**config.mk**
```make
export PLATFORM = asap7
export DESIGN_NAME = uart_id_responder
export DESIGN_NICKNAME = d
export VERILOG_FILES = /design/src/rtl/uart_id_responder.sv
export SDC_FILE = /design/constraint.sdc
export NUM_CORES = 1
export LEC_CHECK = 0
export ABC_CLOCK_PERIOD_IN_PS = 300
export BUFFER_PORTS_ARGS = -buffer_cell BUFx2_ASAP7_75t_R
export CAP_MARGIN = 20
export CORE_ASPECT_RATIO = 1.1
export CORE_MARGIN = 0.75
export CORE_UTILIZATION = 55
export CORNER = TC
export CTS_CLUSTER_SIZE = 30
export DETAILED_ROUTE_END_ITERATION = 8
export MAX_ROUTING_LAYER = M5
export PLACE_DENSITY = 0.75
export SLEW_MARGIN = 20
export SYNTH_ARGS = -nofsm -noshare
export SYNTH_HDL_FRONTEND = slang
export SYNTH_SLANG_ARGS = --single-unit
```
**constraint.sdc**
```tcl
# times in ps, capacitances in fF
create_clock -name CLK -period 300 [get_ports CLK]
set_input_delay 30 -clock CLK [delete_from_list [all_inputs] [get_ports CLK]]
set_output_delay 30 -clock CLK [all_outputs]
set_load 5 [all_outputs]
```
**src/rtl/uart_id_responder.sv**
```systemverilog
// uart_id_responder: answers a UART '?' query with the board ID as a hex digit plus CR LF
module uart_id_responder #(
    parameter int         CLKS_PER_BIT = 104,
    parameter logic [7:0] QUERY_CHAR   = 8'h3F
) (
    input  logic       CLK,
    input  logic       RST,
    input  logic       UART_RX,
    input  logic [3:0] BOARD_ID,
    output logic       UART_TX,
    output logic       BUSY,
    output logic       RX_ERR,
    output logic       RX_DROP
);
    localparam int CW = $clog2(CLKS_PER_BIT);
    localparam logic [CW-1:0] LAST  = CW'(CLKS_PER_BIT - 1);
    localparam logic [CW-1:0] HLAST = CW'(CLKS_PER_BIT / 2 - 1);

    typedef enum logic [1:0] {R_IDLE, R_START, R_DATA, R_STOP} rx_state_t;
    typedef enum logic [1:0] {T_IDLE, T_START, T_DATA, T_STOP} tx_state_t;

    logic            rx_s1, rxs;
    rx_state_t       r, r_n;
    logic [CW-1:0]   rc, rc_n;
    logic [2:0]      rb, rb_n;
    logic [7:0]      rx_byte, rx_byte_n;
    logic            rx_valid, rx_valid_n, rx_err_n;
    tx_state_t       t, t_n;
    logic [CW-1:0]   tc, tc_n;
    logic [3:0]      tb, tb_n;
    logic [1:0]      ti, ti_n;
    logic [3:0]      id, id_n;
    logic            tx_n, drop_n, query;
    logic [7:0]      hex, cur;

    assign BUSY  = t != T_IDLE;
    assign query = rx_valid && rx_byte == QUERY_CHAR;
    assign hex   = id < 4'd10 ? 8'h30 + {4'h0, id} : 8'h37 + {4'h0, id};
    assign cur   = ti == 2'd0 ? hex : ti == 2'd1 ? 8'h0D : 8'h0A;

    // RX next state: mid-bit sampling of the synchronized line
    always_comb begin
        r_n        = r;
        rc_n       = rc == LAST ? '0 : rc + 1'b1;
        rb_n       = rb;
        rx_byte_n  = rx_byte;
        rx_valid_n = 1'b0;
        rx_err_n   = 1'b0;
        case (r)
            R_IDLE: begin
                rc_n = '0;
                rb_n = '0;
                if (!rxs) r_n = R_START;
            end
            R_START: if (rc == HLAST) begin
                rc_n = '0;
                r_n  = rxs ? R_IDLE : R_DATA;
            end
            R_DATA: if (rc == LAST) begin
                rx_byte_n = {rxs, rx_byte[7:1]};
                rb_n      = rb + 1'b1;
                if (rb == 3'd7) r_n = R_STOP;
            end
            default: if (rc == LAST) begin
                r_n        = R_IDLE;
                rx_valid_n = rxs;
                rx_err_n   = !rxs;
            end
        endcase
    end

    // TX next state: three back-to-back 8N1 frames from the latched ID
    always_comb begin
        t_n    = t;
        tc_n   = tc == LAST ? '0 : tc + 1'b1;
        tb_n   = tb;
        ti_n   = ti;
        id_n   = id;
        tx_n   = UART_TX;
        drop_n = query && BUSY;
        case (t)
            T_IDLE: begin
                tc_n = '0;
                tb_n = '0;
                ti_n = '0;
                if (query) begin
                    id_n = BOARD_ID;
                    t_n  = T_START;
                    tx_n = 1'b0;
                end
            end
            T_START: if (tc == LAST) begin
                t_n  = T_DATA;
                tb_n = 4'd1;
                tx_n = cur[0];
            end
            T_DATA: if (tc == LAST) begin
                tb_n = tb + 1'b1;
                t_n  = tb == 4'd8 ? T_STOP : T_DATA;
                tx_n = tb == 4'd8 ? 1'b1 : cur[tb[2:0]];
            end
            default: if (tc == LAST) begin
                tb_n = '0;
                ti_n = ti == 2'd2 ? ti : ti + 1'b1;
                t_n  = ti == 2'd2 ? T_IDLE : T_START;
                tx_n = ti == 2'd2;
            end
        endcase
    end

    // state registers, synchronizer and registered outputs
    always_ff @(posedge CLK) begin
        if (RST) begin
            rx_s1    <= 1'b1;
            rxs      <= 1'b1;
            r        <= R_IDLE;
            rc       <= '0;
            rb       <= '0;
            rx_byte  <= '0;
            rx_valid <= 1'b0;
            RX_ERR   <= 1'b0;
            t        <= T_IDLE;
            tc       <= '0;
            tb       <= '0;
            ti       <= '0;
            id       <= '0;
            UART_TX  <= 1'b1;
            RX_DROP  <= 1'b0;
        end else begin
            rx_s1    <= UART_RX;
            rxs      <= rx_s1;
            r        <= r_n;
            rc       <= rc_n;
            rb       <= rb_n;
            rx_byte  <= rx_byte_n;
            rx_valid <= rx_valid_n;
            RX_ERR   <= rx_err_n;
            t        <= t_n;
            tc       <= tc_n;
            tb       <= tb_n;
            ti       <= ti_n;
            id       <= id_n;
            UART_TX  <= tx_n;
            RX_DROP  <= drop_n;
        end
    end
endmodule
```
# Word-level counts from Yosys, hierarchy flattened
# Cells that the tools add are included.
[totals]
inputBits = 7
regBits = 45
wordCells = 103
[classes]
eq_ne = 20
addsub = 7
n_reduce_logical = 20
n_bitwise = 2
n_mux = 37
magnitude_cmp = 2
[op_table]
columns = ["operator", "count"]
rows = [
  ["7-bit two-way mux", 4],
  ["2-bit two-way mux", 12],
  ["6-bit by 4-bit adder with 7-bit output, first input constant", 2],
  ["7-bit by 1-bit adder with 7-bit output, second input constant", 2],
  ["7-bit equality test, second input constant", 2],
  ["2-bit inequality test, second input constant", 7],
  ["7-bit case mux with 2 select lines", 1],
  ["4-bit two-way mux", 3],
  ["2-bit case mux with 3 select lines", 2],
  ["4-bit case mux with 3 select lines", 1],
  ["8-bit by 6-bit equality test with 1-bit output, second input constant", 1],
  ["1-bit two-way mux", 8],
  ["7-bit by 6-bit equality test with 1-bit output, second input constant", 1],
  ["2-bit by 1-bit equality test with 1-bit output, second input constant", 3],
  ["2-bit equality test, second input constant", 3],
  ["2-bit zero test", 3],
  ["3-bit two-way mux", 2],
  ["3-bit case mux with 2 select lines", 1],
  ["2-bit AND reduction", 3],
  ["3-bit AND reduction", 2],
  ["2-bit nonzero test", 3],
  ["5-bit AND reduction", 1],
  ["5-bit OR reduction", 1],
  ["4-bit by 1-bit adder with 4-bit output, second input constant", 1],
  ["17 further kinds", 19],
]

# Longest topological paths before layout
[logic_depth]
ltp_word = 8
mapped_depth = 8
ltp_nobuf = 5

# Worst setup path before layout
# Ideal clock, no wire load.
[synth_path]
kind = "register to register"
from = "reg rc[1]"
to = "reg rb[2]"
path_buffers = 2
arrival_time_ps = 294.1
stages_incl_launch_ff = 8
setup_slack_ps = -15.7
synth_period_minus_slack_ps = 315.7
cell_sequence = "DFFHQNx1 OR3x1 OR5x1 BUFx3 OR3x2 BUFx6f OR3x1 AOI21x1"
[synth_via]
elab_chain_len = 3
[synth_rtl]
columns = ["item", "line", "rtl"]
rows = [
  ["start: declaration", "24", "logic [CW-1:0] rc, rc_n;"],
  ["start signal: assignment", "133", "rc <= rc_n;"],
  ["7-bit equality test", "59", "R_DATA: if (rc == LAST) begin"],
  ["2-bit inequality test (no line)", "--", ""],
  ["2-bit AND reduction (no line)", "--", ""],
  ["end signal: assignment", "134", "rb <= rb_n;"],
  ["end: declaration", "25", "logic [2:0] rb, rb_n;"],
]
# Every way passes these cells.
# A chain may end at the register's enable or synchronous reset.

# Final worst setup path
[layout_path]
from = "reg rx_byte[2]"
to = "reg UART_TX"
[layout_via]
elab_chain_len = 4
[layout_rtl]
columns = ["item", "line", "rtl"]
rows = [
  ["start: declaration", "26", "logic [7:0] rx_byte, rx_byte_n;"],
  ["start signal: assignment", "135", "rx_byte <= rx_byte_n;"],
  ["8-bit by 6-bit equality test with 1-bit output", "37", "assign query = rx_valid && rx_byte == QUERY_CHAR;"],
  ["1-bit logical AND", "37", ""],
  ["2-bit inequality test (no line)", "--", ""],
  ["4-bit AND reduction (no line)", "--", ""],
  ["end signal: assignment", "143", "UART_TX <= tx_n;"],
  ["end: declaration", "10", "output logic UART_TX,"],
]
# Every way passes these cells.

==> results.py <==
metrics = {
    "floorplan": {
        "core_sq_um": 60.4,
        "start_util": 0.562,
        "fp.dieW_microns": 8.99,
        "die_y_microns": 9.74,
        "dieArea_sq_um": 87.5,
        "rows": 30,
        "io_pins": 11,
    },
    "detailed_routing": {
        "vias_per_cell": 6.72,
        "wl_microns": 532,
        "drtPass1Iterations": 6,
        "postRouteAntennaNets": 0,
        "vias": 2331,
        "drc": 0,
        "dr.first_iter.drc_count": 51,
        "avgRoutedWirePerCell_microns": 1.53,
    },
    "synth": {
        "synth_xor_area_frac": 0.0331,
        "yosysUniqueCellTypes": 29,
        "async_flop_share": 0,
        "synthCells": 268,
        "synth-simple-area-share": 0.287,
        "synth_fa_ha_area_frac": 0,
        "yosys_warnings": 1,
        "ys_ff_latch": 45,
        "synth.avg_cell_area_sq_um": 0.127,
        "synth_nets": 275,
        "synth-seq-area-share": 0.387,
        "synth_comb_area_leader": "simple AND/OR/NAND/NOR gates",
        "syn_area_sq_um": 33.9,
        "synth-compound-area-share": 0.212,
        "synth_flop_cell": "DFFHQNx1",
    },
    "grt": {
        "grt_pass1_vias": 2186,
        "overflow": 0,
        "grt_max_degree": 23,
        "grt_usage": 0.104,
        "grt_pass1_wl_microns": 914,
    },
    "worst_setup_path": {
        "cp_data_arrival_time_ps": 336,
        "worstSetupPathType": "reg2reg",
        "crit_path_start_kind": "flop",
        "worst_setup_path_end_kind": "flop",
        "ff2ff_setup_slack_ps": 23,
        "required_ps": 359,
        "cp_max_fo": 6,
        "r2r_start": "rx_byte[2]",
        "reg2regPathDepth": 5,
        "r2r_end": "UART_TX",
    },
    "finish": {
        "areaGrowthSynthToFinish_pct": 9.97,
        "drive_gt1_frac": 0.296,
        "layout_common_cells": "DFFHQNx1, INVx1, NAND2x1, AND3x1",
        "final_cells": 347,
        "n_fill_cell": 297,
        "nets": 293,
        "antenna-diode-count": 0,
        "final_util": 0.618,
        "multiInputGateArea_sq_um": 18.1,
        "final_common_cell": "DFFHQNx1",
        "seq_area_sq_um": 13.1,
    },
    "placement": {
        "port_buffers": 10,
        "dp_hpwl_microns": 393,
        "dp.cells": 336,
        "gp_congestion": 0.637,
    },
    "hold_path": {
        "min_delay_worst_endpoint": "rx_s1",
        "worstHoldPathType": "in2reg",
        "hold-path-cell-count": 3,
        "hp-start": "UART_RX",
    },
    "pwr": {
        "ir_drop_mv": 1.82,
        "p_leak_nw": 35.4,
        "powerDensity_nw_per_um2": 7650,
        "power.total_uw": 285,
    },
    "cts": {
        "cts_tree": "done",
        "cts_setup_buffers": 0,
        "clockBufferDepth": 2,
        "clkLatencyLatePin_ps": 56,
        "clk_pin_slew_ps": 40,
        "cts.sink_count": 45,
        "numCtsBuffers": 5,
        "cts_htree_levels": 2,
        "ctsHoldBuffers": 3,
        "postCtsResizedCells": 0,
        "ctsRootBufferMaster": "BUFx2",
    },
    "sta": {
        "holdWs_ps": 6.52,
        "slew_violations": 0,
        "fmax_mhz": 3600,
        "post-route-min-period_ps": 277,
        "finClkSkew_ps": 5.50,
        "fin_crit_sh": 0.925,
        "max_slew_margin": 0.727,
        "rsz0062_at_grt": "no",
        "tightest_slew_ps": 87.5,
        "fin_tns_setup_ps": 0,
        "setup_violations": 0,
        "hold_violations": 0,
    },
    "outcome": {
        "status": "finished, final reports clean",
    },
    "flow_run": {
        "cap_violations": 0,
    },
}
-- metal layers --
| layer | global-route usage | wire [microns] | vias to the layer above | part of all wire |
|---|---|---|---|---|
| M2 | 0.177 | 213 | 1264 | 0.40 |
| M5 | 0.0231 | 14 | 0 | 0.026 |
| M7 | - | 0 | - | 0 |
| M3 | 0.165 | 273 | 91 | 0.51 |
| M6 | - | 0 | 0 | 0 |
| M1 | - | - | 963 | - |
| M4 | 0.0213 | 31 | 13 | 0.058 |
-- flip-flops by register name (all words and copies together) (netlist names) --
name and flops:
rx_byte 8, rc 7, tc 7, id 4
tb 4, rb 3, r 2, t 2
ti 2, RX_DROP 1, RX_ERR 1, UART_TX 1
rx_s1 1, rx_valid 1, rxs 1
-- how the worst max path moves through the flow --
stage / from / end / slack [ps] / depth (start not counted)
floorplan: rc[1] / rb[2] / -10 / 7
global placement: rx_byte[2] / UART_TX / 29 / 5
detailed placement: rx_byte[2] / UART_TX / 25 / 5
CTS: rc[2] / rb[2] / 22 / 5
global route: rc[2] / rb[2] / 15 / 5
finish: rx_byte[2] / UART_TX / 23 / 5
-- cells in the mapped netlist (6+ instances only) --
| master | number | area share |
|---|---|---|
| AO21x1 | 16 | 0.041 |
| AND2x2 | 12 | 0.031 |
| AND3x1 | 19 | 0.049 |
| OA21x2 | 8 | 0.024 |
| OR2x2 | 6 | 0.015 |
| NAND2x1 | 25 | 0.064 |
| DFFHQNx1 | 45 | 0.39 |
| BUFx2 | 12 | 0.026 |
| OR3x1 | 18 | 0.046 |
| AND4x1 | 6 | 0.018 |
| OAI21x1 | 8 | 0.028 |
| OA211x2 | 14 | 0.048 |
| INVx1 | 34 | 0.044 |
| AOI21x1 | 10 | 0.034 |
-- logic make-up (layout without fill, tap and decap cells) --
logic type	count (synthesis)	after routing
buffers and inverters	49	68
AOI/OAI and AO/OA	63	63
DFF	45	45
and+or+nand+nor	104	104
xor gates and xnor gates	7	7
-- cell type report --
class	count	share of cell area
multi-input cells	174	0.484
flip-flops and latches	45	0.352
repair buffers	26	0.0559
well taps	60	0.0469
inverters	34	0.0399
clock buffers	8	0.0215
-- stage by stage --
stage                     setup WS (ps)  cell area, sq um
after floorplan                   -9.66              33.9
after global placement             29.0              36.3
after detailed placement           24.7              36.3
after CTS                          22.2              37.3
after global routing               14.7              37.3
final                              22.6              37.3
-- worst max-delay path, stage by stage (launching register included) --
cell	delay, ps
DFFHQNx1	68
OR4x1	41
OR5x1	67
AND2x2	31
OR5x1	47
OA31x2	27
-- where the power goes --
part           internal, mW  switching, mW
clock network        0.0430         0.0569
registers             0.176       0.000456
logic               0.00338        0.00499
total                 0.223         0.0624
No activity file was read; power rests on OpenSTA's default activity.
